<file path="src/rtl/dma_periph_buffer.sv">
// Peripheral-side elastic FIFO for the DMA engine: first-word-fall-through read port,
// watermark burst request, flush drain of partial bursts and sticky error flags.
module dma_periph_buffer #(
    parameter int DATA_W    = 32,
    parameter int DEPTH     = 8,
    parameter int ADDR_W    = 3,
    parameter int WATERMARK = 4
) (
    input  logic              clk,
    input  logic              reset,
    input  logic              in_valid,
    input  logic [DATA_W-1:0] in_data,
    output logic              in_ready,
    output logic              peripheral_data_ready,
    output logic [DATA_W-1:0] peripheral_data,
    input  logic              peripheral_read,
    input  logic              flush,
    output logic              dma_req,
    output logic              flush_done,
    output logic [ADDR_W:0]   count,
    output logic              overflow,
    output logic              underflow,
    input  logic              clear_err
);

    typedef enum logic [1:0] {
        IDLE  = 2'd0,
        BURST = 2'd1,
        FLUSH = 2'd2
    } state_t;

    localparam logic [ADDR_W:0] FULL_LEVEL = (ADDR_W+1)'(DEPTH);
    localparam logic [ADDR_W:0] WM_LEVEL   = (ADDR_W+1)'(WATERMARK);

    logic [DATA_W-1:0] r_mem [DEPTH];
    logic [ADDR_W-1:0] r_wr_ptr;
    logic [ADDR_W-1:0] r_rd_ptr;
    logic [ADDR_W:0]   r_count;
    state_t            r_state;
    logic              r_flush_pending;
    logic              r_dma_req;
    logic              r_flush_done;
    logic              r_overflow;
    logic              r_underflow;

    logic              w_push;
    logic              w_pop;
    logic [ADDR_W:0]   w_count_nxt;
    state_t            w_state_nxt;
    logic              w_flush_done_nxt;
    logic              w_clear_pending;

    // Handshake readiness comes only from the registered fill level.
    assign in_ready              = (r_count != FULL_LEVEL);
    assign peripheral_data_ready = (r_count != '0);
    assign peripheral_data       = peripheral_data_ready ? r_mem[r_rd_ptr] : '0;
    assign count                 = r_count;
    assign dma_req               = r_dma_req;
    assign flush_done            = r_flush_done;
    assign overflow              = r_overflow;
    assign underflow             = r_underflow;

    assign w_push = in_valid & in_ready;
    assign w_pop  = peripheral_read & peripheral_data_ready;

    always_comb begin
        w_count_nxt = r_count;
        if (w_push && !w_pop) begin
            w_count_nxt = r_count + (ADDR_W+1)'(1);
        end else if (!w_push && w_pop) begin
            w_count_nxt = r_count - (ADDR_W+1)'(1);
        end
    end

    always_ff @(posedge clk) begin
        if (w_push) begin
            r_mem[r_wr_ptr] <= in_data;
        end
    end

    always_ff @(posedge clk) begin
        if (reset) begin
            r_wr_ptr    <= '0;
            r_rd_ptr    <= '0;
            r_count     <= '0;
            r_overflow  <= 1'b0;
            r_underflow <= 1'b0;
        end else begin
            if (w_push) begin
                r_wr_ptr <= r_wr_ptr + ADDR_W'(1);
            end
            if (w_pop) begin
                r_rd_ptr <= r_rd_ptr + ADDR_W'(1);
            end
            r_count <= w_count_nxt;
            // A fresh error event outranks clear_err in the same cycle.
            r_overflow  <= (r_overflow & ~clear_err) | (in_valid & ~in_ready);
            r_underflow <= (r_underflow & ~clear_err) | (peripheral_read & ~peripheral_data_ready);
        end
    end

    always_comb begin
        w_state_nxt      = r_state;
        w_flush_done_nxt = 1'b0;
        w_clear_pending  = 1'b0;
        case (r_state)
            IDLE: begin
                if (r_flush_pending && (w_count_nxt != '0)) begin
                    w_state_nxt = FLUSH;
                end else if (w_count_nxt >= WM_LEVEL) begin
                    w_state_nxt = BURST;
                end else if (r_flush_pending) begin
                    w_flush_done_nxt = 1'b1;
                    w_clear_pending  = 1'b1;
                end
            end
            BURST: begin
                // A flush raised mid-burst completes when the burst drains.
                if (w_count_nxt == '0) begin
                    w_state_nxt      = IDLE;
                    w_flush_done_nxt = r_flush_pending;
                    w_clear_pending  = r_flush_pending;
                end
            end
            FLUSH: begin
                if (w_count_nxt == '0) begin
                    w_state_nxt      = IDLE;
                    w_flush_done_nxt = 1'b1;
                    w_clear_pending  = 1'b1;
                end
            end
            default: begin
                w_state_nxt = IDLE;
            end
        endcase
    end

    always_ff @(posedge clk) begin
        if (reset) begin
            r_state         <= IDLE;
            r_flush_pending <= 1'b0;
            r_dma_req       <= 1'b0;
            r_flush_done    <= 1'b0;
        end else begin
            r_state         <= w_state_nxt;
            r_flush_pending <= (r_flush_pending & ~w_clear_pending) | flush;
            r_dma_req       <= (w_state_nxt != IDLE);
            r_flush_done    <= w_flush_done_nxt;
        end
    end

endmodule

</file>
<file path="config.mk">
export PLATFORM = asap7
export DESIGN_NAME = dma_periph_buffer
export DESIGN_NICKNAME = d
export VERILOG_FILES = /design/src/rtl/dma_periph_buffer.sv
export SDC_FILE = /design/constraint.sdc
export NUM_CORES = 1
export LEC_CHECK = 0
export BUFFER_PORTS_ARGS = -buffer_cell BUFx4_ASAP7_75t_R
export CORE_MARGIN = 1
export CORE_UTILIZATION = 36
export CORNER = TC
export DETAILED_ROUTE_END_ITERATION = 10
export PLACE_DENSITY = 0.57
export SETUP_SLACK_MARGIN = 30.0
export SLEW_MARGIN = 40
export SYNTH_ARGS = -nofsm -noshare
export SYNTH_HDL_FRONTEND = slang
export SYNTH_SLANG_ARGS = --single-unit
</file>
<file path="constraint.sdc">
# times in ps, capacitances in fF
create_clock -name clk -period 500 [get_ports clk]
set_input_delay 0 -clock clk [delete_from_list [all_inputs] [get_ports clk]]
set_output_delay 0 -clock clk [all_outputs]
set_load 2 [all_outputs]
</file>
Word level (Yosys, flattened, before mapping)
Memories as Yosys holds them, arrays and structs flattened. A register that Yosys moved wholly into a read port is not among the register bits.
Cells that the tools add are included.

word-level totals
  word-level logic and storage cells = 60
  bits of input ports = 38
  memories kept = 1
  flip-flop bits (word level) = 17
  RAM bits = 256

operators by class
  $add $sub $neg = 4
  equal/unequal tests = 3
  bitwise gates (word level) = 14
  muxes and demuxes = 17
  reductions and logical operators = 11
  $lt $le $gt $ge = 1

memories
  memory  words  bits a word  read ports  clocked after Yosys merged registers in  wr ports  line  text
  r_mem   8      32           1           1                                        1         35    logic [DATA_W-1:0] r_mem [DEPTH];

operator list
  kind                                                  number
  two-way mux 32 bit                                    1
  two-way mux 4 bit                                     2
  nonzero test 4 bit                                    2
  AND 1 bit                                             7
  two-way mux 1 bit                                     7
  adder 3 x 1 -> 3 bit (second input constant)          2
  two-way mux 2 bit                                     3
  two-way mux 3 bit                                     2
  adder 4 x 1 -> 4 bit (second input constant)          1
  >= comparator 4 x 3 -> 1 bit (second input constant)  1
  logical NOT 4 bit                                     1
  != test 4 bit (second input constant)                 1
  NOT 1 bit                                             4
  case mux 2 bit (2 select lines)                       1
  subtractor 4 x 1 -> 4 bit (second input constant)     1
  logical AND 1 bit                                     3
  bitwise OR 1 bit                                      3
  case mux 1 bit (3 select lines)                       1
  equality test 2 x 1 -> 1 bit (second input constant)  1
  equality test 2 bit (second input constant)           1
  logical NOT 1 bit                                     2
  logical NOT 2 bit                                     1
  nonzero test 2 bit                                    1
  OR reduction 2 bit                                    1

Logic depth before layout (Yosys ltp)
Gate-level depths: netlist (run 1).

  depth after elaboration = 13
  depth in mapped cells = 7
  depth with buffers taken out = 4

Least setup slack after synthesis (run 1)
Ideal clock, no wire load.

  path type = register to register
  from = register r_count[2] (netlist: count[2])
  to = register r_state[0]
  slack = 253.3 ps
  period minus slack after synthesis = 246.7 ps
  arrival time = 239.9 ps
  cell stages (with the launch flop) = 6
  cells stage by stage = DFFHQNx1 -> BUFx6f -> OR4x1 -> OR3x2 -> OA211x2 -> OA211x2

between the ends
  cells in the longest elaborated chain, start to end = 10
  elaborated cells between the ends (all ways) = 20

RTL lines
  element                                                             line      text
  from (decl)                                                         38        logic [ADDR_W:0] r_count;
  from (signal assigned)                                              95        r_count <= w_count_nxt;
  != test 4 bit                                                       54        assign in_ready = (r_count != FULL_LEVEL);
  AND 1 bit                                                           63        assign w_push = in_valid & in_ready;
  logical NOT 1 bit                                                   70        end else if (!w_push && w_pop) begin
  logical AND 1 bit                                                   70
  two-way mux 4 bit                                                   70
  two-way mux 4 bit (*)                                               68        if (w_push && !w_pop) begin
  >= comparator 4 x 3 -> 1 bit or nonzero test 4 bit (tied branches)  110, 108
  two-way mux 2 bit or logical AND 1 bit (tied branches)              110, 108
  two-way mux 2 bit                                                   108       if (r_flush_pending && (w_count_nxt != '0)) begin
  case mux 2 bit (2 select lines) (*)                                 106       case (r_state)
  to (signal assigned)                                                145       r_state <= w_state_nxt;
  to (decl)                                                           39        state_t r_state;

Every way passes the cells marked *; elsewhere a longest branch is shown, timed or not.
A chain may end at the register's enable or synchronous reset.

==> results.cfg, run 1 <==
[finish]
area_delta_synth_final_pct = 11.78
nNetsFinal = 1754
layout-drive-gt1-share_pct = 28.97
fill_cells = 2645
n_antenna_cell = 0
design_area_um2 = 216.8

[global_route]
grt_use_total_pct = 9.420
grtUsagem3_pct = 18.77
grtUsagem2_pct = 24.11
grt_pass1_vias = 13160
busiest_layer = M2
use_m4_pct = 1.645
grt-ovfl-total = 0
grt_pass1_wl_mm = 7.612
grt_max_degree = 105

[route]
avgRoutedWirePerCell_um = 2.704
drc = 0
dr.first_iter.drc_count = 344
drtPass1Iterations = 4
drt-total-wl_mm = 5.126
ant_nets = 0
via_count = 14930
avgViaCountPerCell = 7.874

[timing]
period_share_pct = 90.19
slew_violations = 0
finClkSkew_ps = 8.239
min_period_ps = 450.9
tightest_slew_ps = 187.7
setup-tns-final_ps = 0
fmax_mhz = 2218
setup_viol = 0
slew_headroom_pct = 41.33
rsz0062_at_grt = false
finalHoldViolCount = 0

[setup_path]
required_ps = 500
worst_setup_path_end_kind = output pin
path_cells = BUFx10 -> OA211x2 -> OR3x1 -> AND3x1 -> BUFx4
cpMaxStageDelayCell = DFFHQNx3
cpPeakStageDelay_ps = 97
critPathTopFamily = flip-flops
cp_num_buf_inv = 2
critPathArrivalTime_ps = 451
cp-start-kind = register
crit_type = register to output pin
cp_max_fo = 88

[floorplanning]
dieArea_um2 = 635.4
start_util_pct = 36.47
core_area_um2 = 531.7
num_rows = 85
ioPinCount = 80
die_h_um = 25.21
die_w_um = 25.21

[outcome]
status = completed

[clocking]
clk_pin_slew_ps = 21
ctsRootBufferMaster = BUFx8
htreeDepth = 1
clock_latency_ps = 86
clk_path_buf_depth = 3
cts_tree = built
cts_buffers = 17
clock_sinks = 276

[yosys]
syn_area_um2 = 193.9
syn-instance-count = 1585
ys_seq_area_share_pct = 41.50
syn-num-nets = 1623
synthArstFlopShare_pct = 0
yosys_register_bits = 276
synthDistinctLibCells = 36
avgSynthCellArea_um2 = 0.1223
synth-warning-count = 1
synth_top_flop_cell = DFFHQNx1

[pwr]
powerDensity_nw_per_um2 = 9942
vdd_ir_drop_max_mv = 2.886
p_leak_nw = 203.5

[placement]
placed_cell_area_um2 = 198.0
hpwlAfterDp_mm = 2.933
port_buffers = 79
gp_congestion = 0.5470

[flow_run]
drv_cap = 0

[hold_path]
hp-class = primary input to register
what timing repair did:
| item | CTS | global route |
|---|---|---|
| hold endpoints to repair | 273 | 0 |
| setup endpoints to repair | 0 | 11 |
| gates resized for setup | 0 | 1 |
| setup buffers | 0 | 1 |
| hold buffers | 147 | 0 |
logic make-up (layout without fill, tap and decap cells):
| family | count (synthesis) | in the layout | synth area share, % |
|---|---|---|---|
| flip-flops | 276 | 276 | 41.50 |
| buffers and inverters | 354 | 495 | 10.77 |
| AO/OA/AOI/OAI | 480 | 480 | 25.48 |
| AND/OR/NAND/NOR | 472 | 472 | 21.99 |
| XOR/XNOR | 3 | 3 | 0.2481 |
layer usage:
| layer | vias up | wire [um] |
|---|---|---|
| M7 | - | 0 |
| M6 | 0 | 0 |
| M5 | 0 | 84 |
| M4 | 74 | 404 |
| M3 | 829 | 2437 |
| M2 | 8371 | 2198 |
| M1 | 5656 | - |
sequential cells by signal, summed over array words and instances, names as in the netlist, named ones only:
signal	flops
r_mem	256
count	4
r_rd_ptr	3
r_wr_ptr	3
r_state	2
dma_req	1
flush_done	1
overflow	1
r_flush_pending	1
underflow	1
Yosys cell counts (2+ instances only):
| cell type | count | share of area [%] |
|---|---|---|
| DFFHQNx1 | 276 | 42 |
| AO21x1 | 222 | 10 |
| INVx1 | 209 | 4.7 |
| AND3x1 | 141 | 6.4 |
| OA211x2 | 139 | 8.4 |
| NAND2x1 | 136 | 6.1 |
| BUFx2 | 101 | 3.8 |
| OR3x1 | 66 | 3.0 |
| AOI21x1 | 65 | 3.9 |
| NOR2x1 | 38 | 1.7 |
| OA21x2 | 35 | 1.8 |
| OR4x1 | 35 | 1.8 |
| AND4x1 | 32 | 1.7 |
| BUFx3 | 26 | 1.2 |
| AND2x2 | 11 | 0.50 |
| BUFx6f | 8 | 0.60 |
| AO21x2 | 7 | 0.37 |
| AND4x2 | 4 | 0.24 |
| BUFx4f | 4 | 0.24 |
| OAI21x1 | 4 | 0.24 |
| BUFx4 | 3 | 0.16 |
| INVx2 | 3 | 0.090 |
| OR2x2 | 3 | 0.14 |
| XOR2x2 | 3 | 0.25 |
| AO22x1 | 2 | 0.14 |
| OR3x2 | 2 | 0.11 |
path summary, 6_finish.rpt:
check / start / to / slack [ps] / cells past startpoint
setup reg to reg: r_wr_ptr[2] / r_mem[5][14] / 95 / 5
hold / removal: in_data[22] / r_mem[3][22] / 3 / 5
setup / recovery: register / peripheral_data[31] / 49 / 5
hold reg to reg: r_mem[7][22] / r_mem[7][22] / 65 / 2
worst reg2reg max path, stage by stage, from the launching register on:
cell	delay, ps
DFFHQNx3	90
INVx2	48
AND2x2	80
AND2x2	106
AO21x1	47
BUFx2	19
layout make-up:
cell class | count | area [um2] | area share [%]
Clock buffer | 24 | 5.657 | 2.610
Clock inverter | 5 | 0.6998 | 0.3229
Inverter | 212 | 9.346 | 4.312
Multi-Input combinational cell | 955 | 92.54 | 42.69
Sequential cell | 276 | 80.58 | 37.18
Tap cell | 170 | 4.957 | 2.287
Timing Repair Buffer | 254 | 22.98 | 10.60
cells in the final DEF, fill, tap and decap left out, types with 5 or more instances in the layout:
cell type and count:
AND4x1 32, AO21x1 222, BUFx6f 8, AO21x2 7, AOI21x1 65, INVx2 5, NOR2x1 38, OR3x1 66
OA211x2 139, DFFHQNx1 272, AND3x1 141, BUFx4 79, NAND2x1 136, OA21x2 35, BUFx3 15, BUFx16f 16
BUFx2 151, AND2x2 11, OR4x1 35, INVx1 207
through the flow:
step	utilization [%]	worst slack [ps]	instances	total power, mW	hold WS, ps
floorplan	-	253.3	1585	1.510	8.199
global placement	37.24	103.9	1715	1.661	26.05
detailed placement	37.24	116.9	1715	1.660	26.06
CTS	40.46	50.02	1891	2.154	2.237
global route	40.77	43.74	1896	2.219	2.725
finish	40.77	49.06	1896	2.155	2.867
report_power, final:
group | internal (mW) | switching [mW]
registers | 0.847 | 0.0862
clock network | 0.238 | 0.243
logic | 0.398 | 0.342
total | 1.48 | 0.671
(Power assumes the default switching activity.)
==> inputs of run 2 (changes only) <==
--- a/config.mk
+++ b/config.mk
@@ -10,6 +10,7 @@
 export CORE_UTILIZATION = 36
 export CORNER = TC
 export DETAILED_ROUTE_END_ITERATION = 10
+export HOLD_SLACK_MARGIN = 10.0
 export PLACE_DENSITY = 0.57
 export SETUP_SLACK_MARGIN = 30.0
 export SLEW_MARGIN = 40
==> results.cfg, run 2 (same netlist as run 1, synthesis figures left out) <==
[global_route]
grt_max_degree = 105
grt-ovfl-total = 0
grt_pass1_vias = 13320
grt_pass1_wl_mm = 7.659
grt_use_total_pct = 9.456

[timing]
slew_violations = 0
fmax_mhz = 2196
finalWorstSetupSlack_ps = 44.72
setup-tns-final_ps = 0
finClkSkew_ps = 8.338
min_period_ps = 455.3
tightest_slew_ps = 190.8
setup_viol = 0
slew_headroom_pct = 40.38
finalHoldViolCount = 0
rsz0062_at_grt = false
period_share_pct = 91.06

[hold_path]
whs_endpoint = r_mem[5][10]
hp-start = in_data[10]
holdPathStages = 5
hp-class = primary input to register

[finish]
area_delta_synth_final_pct = 13.10
finish.utilization_pct = 41.25
final_cell_mix = DFFHQNx1 (272), AO21x1 (222), INVx1 (207)
largest_register = r_mem
nNetsFinal = 1789
final_common_cell = DFFHQNx1
layout-drive-gt1-share_pct = 30.38
n_antenna_cell = 0
largest_register_ff_count = 256

[clocking]
ctsRootBufferMaster = BUFx8
htreeDepth = 1
clk_pin_slew_ps = 16
cts_tree = built
cts_buffers = 17
clock_latency_ps = 86
clock_sinks = 276
clk_path_buf_depth = 3

[setup_path]
required_ps = 500
cp_max_fo = 88
r2r-start = r_wr_ptr[2]
worst_setup_path_end_kind = output pin
crit_type = register to output pin
reg2reg_depth = 5
cp-start-kind = register
regToRegSetupSlack_ps = 96
critPathArrivalTime_ps = 455
reg2reg_to = r_mem[5][14]

[pwr]
vdd_ir_drop_max_mv = 2.892
p_switching_uw = 672.6
p_int_mw = 1.487
pwr-share-seq_pct = 43.2
swShare_pct = 31.14
powerDensity_nw_per_um2 = 9848
power_mw = 2.160
pwr-share-clk_pct = 22.2
p_leak_nw = 205.9
power_frac_comb_pct = 34.5

[floorplanning]
die_h_um = 25.21
dieArea_um2 = 635.4
num_rows = 85
die_w_um = 25.21
start_util_pct = 36.47
ioPinCount = 80
core_area_um2 = 531.7

[flow_run]
drv_cap = 0

[route]
avgRoutedWirePerCell_um = 2.660
dr.first_iter.drc_count = 353
via_count = 15090
avgViaCountPerCell = 7.815
drc = 0
ant_nets = 0
drtPass1Iterations = 4
drt-total-wl_mm = 5.136

[outcome]
status = completed

[placement]
place_ws_ps = 116.9
gp_congestion = 0.5470
hpwlAfterDp_mm = 2.933
port_buffers = 79
run 2: repair_timing:
item / CTS / global route
endpoints found under the hold margin: 275 / 0
setup buffers: 0 / 1
gates resized for setup: 0 / 1
hold buffers: 182 / 0
setup endpoints to repair: 0 / 11
run 2: final cells by class:
| cell class | count | area (um2) |
|---|---|---|
| fill | 2658 | 312.3 |
| multi-input combinational | 955 | 92.54 |
| sequential | 276 | 80.58 |
| timing repair buffer | 289 | 25.53 |
| inverter | 212 | 9.346 |
| clock buffer | 24 | 5.657 |
| tap | 170 | 4.957 |
| clock inverter | 5 | 0.6998 |
run 2: worst max-delay path by stage:
stage / from / endpoint / slack, ps / cells after the start
2_1_floorplan: count[2] / r_state[0] / 253 / 5
3_3_place_gp: register / peripheral_data[20] / 104 / 5
3_5_place_dp: r_wr_ptr[2] / r_mem[5][19] / 117 / 4
4_1_cts: count[0] / peripheral_data[27] / 50 / 5
5_1_grt: register / peripheral_data[31] / 44 / 5
6_report: register / peripheral_data[31] / 45 / 5
run 2: power by group through the flow:
stage	clock network, mW	registers, mW	logic [mW]
after floorplan	0	0.937	0.572
after global placement	0	0.959	0.701
after detailed placement	0	0.960	0.700
after CTS	0.483	0.939	0.737
after global routing	0.501	0.940	0.783
final	0.480	0.934	0.746
run 2: routing by layer:
layer | GRT usage, % | vias to the layer above | routed length [um]
M7 | 0 | - | 0
M6 | 0 | 0 | 0
M5 | 1.116 | 0 | 84
M4 | 1.669 | 77 | 395
M3 | 18.87 | 809 | 2453
M2 | 24.16 | 8478 | 2202
M1 | - | 5726 | -
run 2: through the flow:
step           instances  area, um2  hold slack (ps)
2_1_floorplan       1585      193.9            8.199
3_3_place_gp        1715      198.0            26.05
3_5_place_dp        1715      198.0            26.06
4_1_cts             1926      217.6            11.62
5_1_grt             1931      219.3            12.20
6_report            1931      219.3            14.46
run 2: worst max-delay path: stages, from the launching register on:
cell      delay, ps
DFFHQNx3         96
BUFx10           44
OA211x2          94
OR3x1            32
AND3x1           19
BUFx4            28
==> inputs of run 3 (changes only) <==
--- a/config.mk
+++ b/config.mk
@@ -5,14 +5,16 @@
 export SDC_FILE = /design/constraint.sdc
 export NUM_CORES = 1
 export LEC_CHECK = 0
+export ABC_CLOCK_PERIOD_IN_PS = 500
 export BUFFER_PORTS_ARGS = -buffer_cell BUFx4_ASAP7_75t_R
 export CORE_MARGIN = 1
 export CORE_UTILIZATION = 36
 export CORNER = TC
 export DETAILED_ROUTE_END_ITERATION = 10
 export HOLD_SLACK_MARGIN = 10.0
-export PLACE_DENSITY = 0.57
+export PLACE_DENSITY_LB_ADDON = 0.15
 export SETUP_SLACK_MARGIN = 30.0
+export SKIP_LAST_GASP = 1
 export SLEW_MARGIN = 40
 export SYNTH_ARGS = -nofsm -noshare
 export SYNTH_HDL_FRONTEND = slang
==> results.cfg, run 3 (same netlist as run 1, synthesis figures left out) <==
[route]
drc = 0
dr.first_iter.drc_count = 260
ant_nets = 0
drtPass1Iterations = 5
avgRoutedWirePerCell_um = 2.590
avgViaCountPerCell = 7.693
drt-total-wl_mm = 5.024
via_count = 14930

[pwr]
p_leak_nw = 208.9
swShare_pct = 30.50
power_frac_comb_pct = 35.0
pwr-share-clk_pct = 23.1
powerDensity_nw_per_um2 = 9987
p_int_mw = 1.534
p_switching_uw = 673.2
pwr-share-seq_pct = 41.9
vdd_ir_drop_max_mv = 3.009

[flow_run]
drv_cap = 0

[setup_path]
crit_top_cell = BUFx24
cpMaxStageDelayCell = DFFHQNx3
critPathArrivalTime_ps = 447
crit_type = register to output pin
worst_setup_path_end_kind = output pin
cp_max_fo = 59
path_cells = BUFx10 -> BUFx24 -> BUFx24 -> OA211x2 -> OR3x1 -> AND3x1 -> BUFx4
r2r-start = count[2]
reg2reg_depth = 6
reg2reg_to = r_mem[0][15]
cpPeakStageDelay_ps = 75
cp_num_buf_inv = 4
cp-start-kind = register
regToRegSetupSlack_ps = 107
critPathTopFamily = buffers and inverters
required_ps = 500

[global_route]
grt_pass1_vias = 13180
grt_pass1_wl_mm = 7.396
grt-ovfl-total = 0
grt_max_degree = 161
grt_use_total_pct = 9.112

[placement]
placed_cells = 1718
hpwlAfterDp_mm = 2.730
port_buffers = 79
gp_congestion = 0.5470

[hold_path]
hp-start = clear_err
hp-class = primary input to register
holdPathStages = 7
whs_endpoint = overflow

[clocking]
cts_tree = built
clock_sinks = 276
ctsResizeCount = 0
ctsRootBufferMaster = BUFx8
clock_latency_ps = 89
htreeDepth = 1
clk_pin_slew_ps = 19
clk_path_buf_depth = 3
cts_buffers = 18

[floorplanning]
core_area_um2 = 531.7
die_h_um = 25.21
start_util_pct = 36.47
num_rows = 85
ioPinCount = 80
die_w_um = 25.21
dieArea_um2 = 635.4

[timing]
period_share_pct = 89.30
setup_viol = 0
fmax_mhz = 2240
rsz0062_at_grt = false
finalHoldViolCount = 0
slew_violations = 0
setup-tns-final_ps = 0
tightest_slew_ps = 173.4
slew_headroom_pct = 45.82
min_period_ps = 446.5
finClkSkew_ps = 9.512

[finish]
layout-drive-gt1-share_pct = 30.68
largest_register = r_mem
largest_register_ff_count = 256
final_common_cell = DFFHQNx1
n_antenna_cell = 0
nNetsFinal = 1798
final_cell_mix = DFFHQNx1 (273), AO21x1 (222), INVx1 (207)
area_delta_synth_final_pct = 13.99
finalNonFillerCells = 1940

[outcome]
status = completed
## run 3: area by class of cell
class | count | area (um2)
Sequential cell | 276 | 80.57
Multi-Input combinational cell | 955 | 92.54
Clock inverter | 3 | 0.5540
Tap cell | 170 | 4.957
Fill cell | 2740 | 310.6
Clock buffer | 27 | 6.415
Timing Repair Buffer | 297 | 26.65
Inverter | 212 | 9.346
## run 3: per-layer routing
metal / wire (um) / track usage, % / vias up
M7: 0 / 0 / -
M6: 0 / 0 / 0
M5: 81 / 1.229 / 0
M4: 369 / 1.494 / 83
M3: 2381 / 18.21 / 719
M2: 2191 / 23.20 / 8379
M1: - / - / 5744
## run 3: power by group through the flow
stage | clock, mW | combinational [mW] | sequential (mW)
5_1_grt | 0.533 | 0.812 | 0.930
3_3_place_gp | 0 | 0.708 | 0.949
4_1_cts | 0.516 | 0.748 | 0.929
2_1_floorplan | 0 | 0.572 | 0.937
3_5_place_dp | 0 | 0.708 | 0.950
6_report | 0.511 | 0.773 | 0.924
## run 3: how the worst max path moves through the flow
stage	start	end	slack, ps	cells past startpoint
after floorplan	count[2]	r_state[0]	253	5
after global placement	count[2]	r_mem[3][24]	130	5
after detailed placement	count[2]	r_mem[3][1]	126	5
after CTS	register	peripheral_data[8]	50	5
after global routing	register	peripheral_data[3]	45	7
final	register	peripheral_data[1]	53	7
## run 3: per-stage QoR
stage          util [%]  total power [mW]  setup slack [ps]  area (um2)  hold WS (ps)
2_1_floorplan         -             1.510             253.3       193.9         8.199
3_3_place_gp      37.25             1.657             130.0       198.1         28.57
3_5_place_dp      37.26             1.658             125.6       198.1         29.18
4_1_cts           41.11             2.193             50.37       218.6         10.29
5_1_grt           41.57             2.275             44.69       221.0         11.40
6_report          41.57             2.207             53.50       221.0         13.25
## run 3: worst register-to-register path, delay by kind of cell (launching register included)
family	cells	stage delay, ps
DFF	1	90
buffers and inverters	2	116
and+or+nand+nor	2	76
AOI/OAI and AO/OA	2	105
## run 3: repair_timing
action	CTS	global route
hold buffers	185	0
endpoints found under the setup margin	0	16
hold endpoints to repair	276	0
setup buffers	0	1
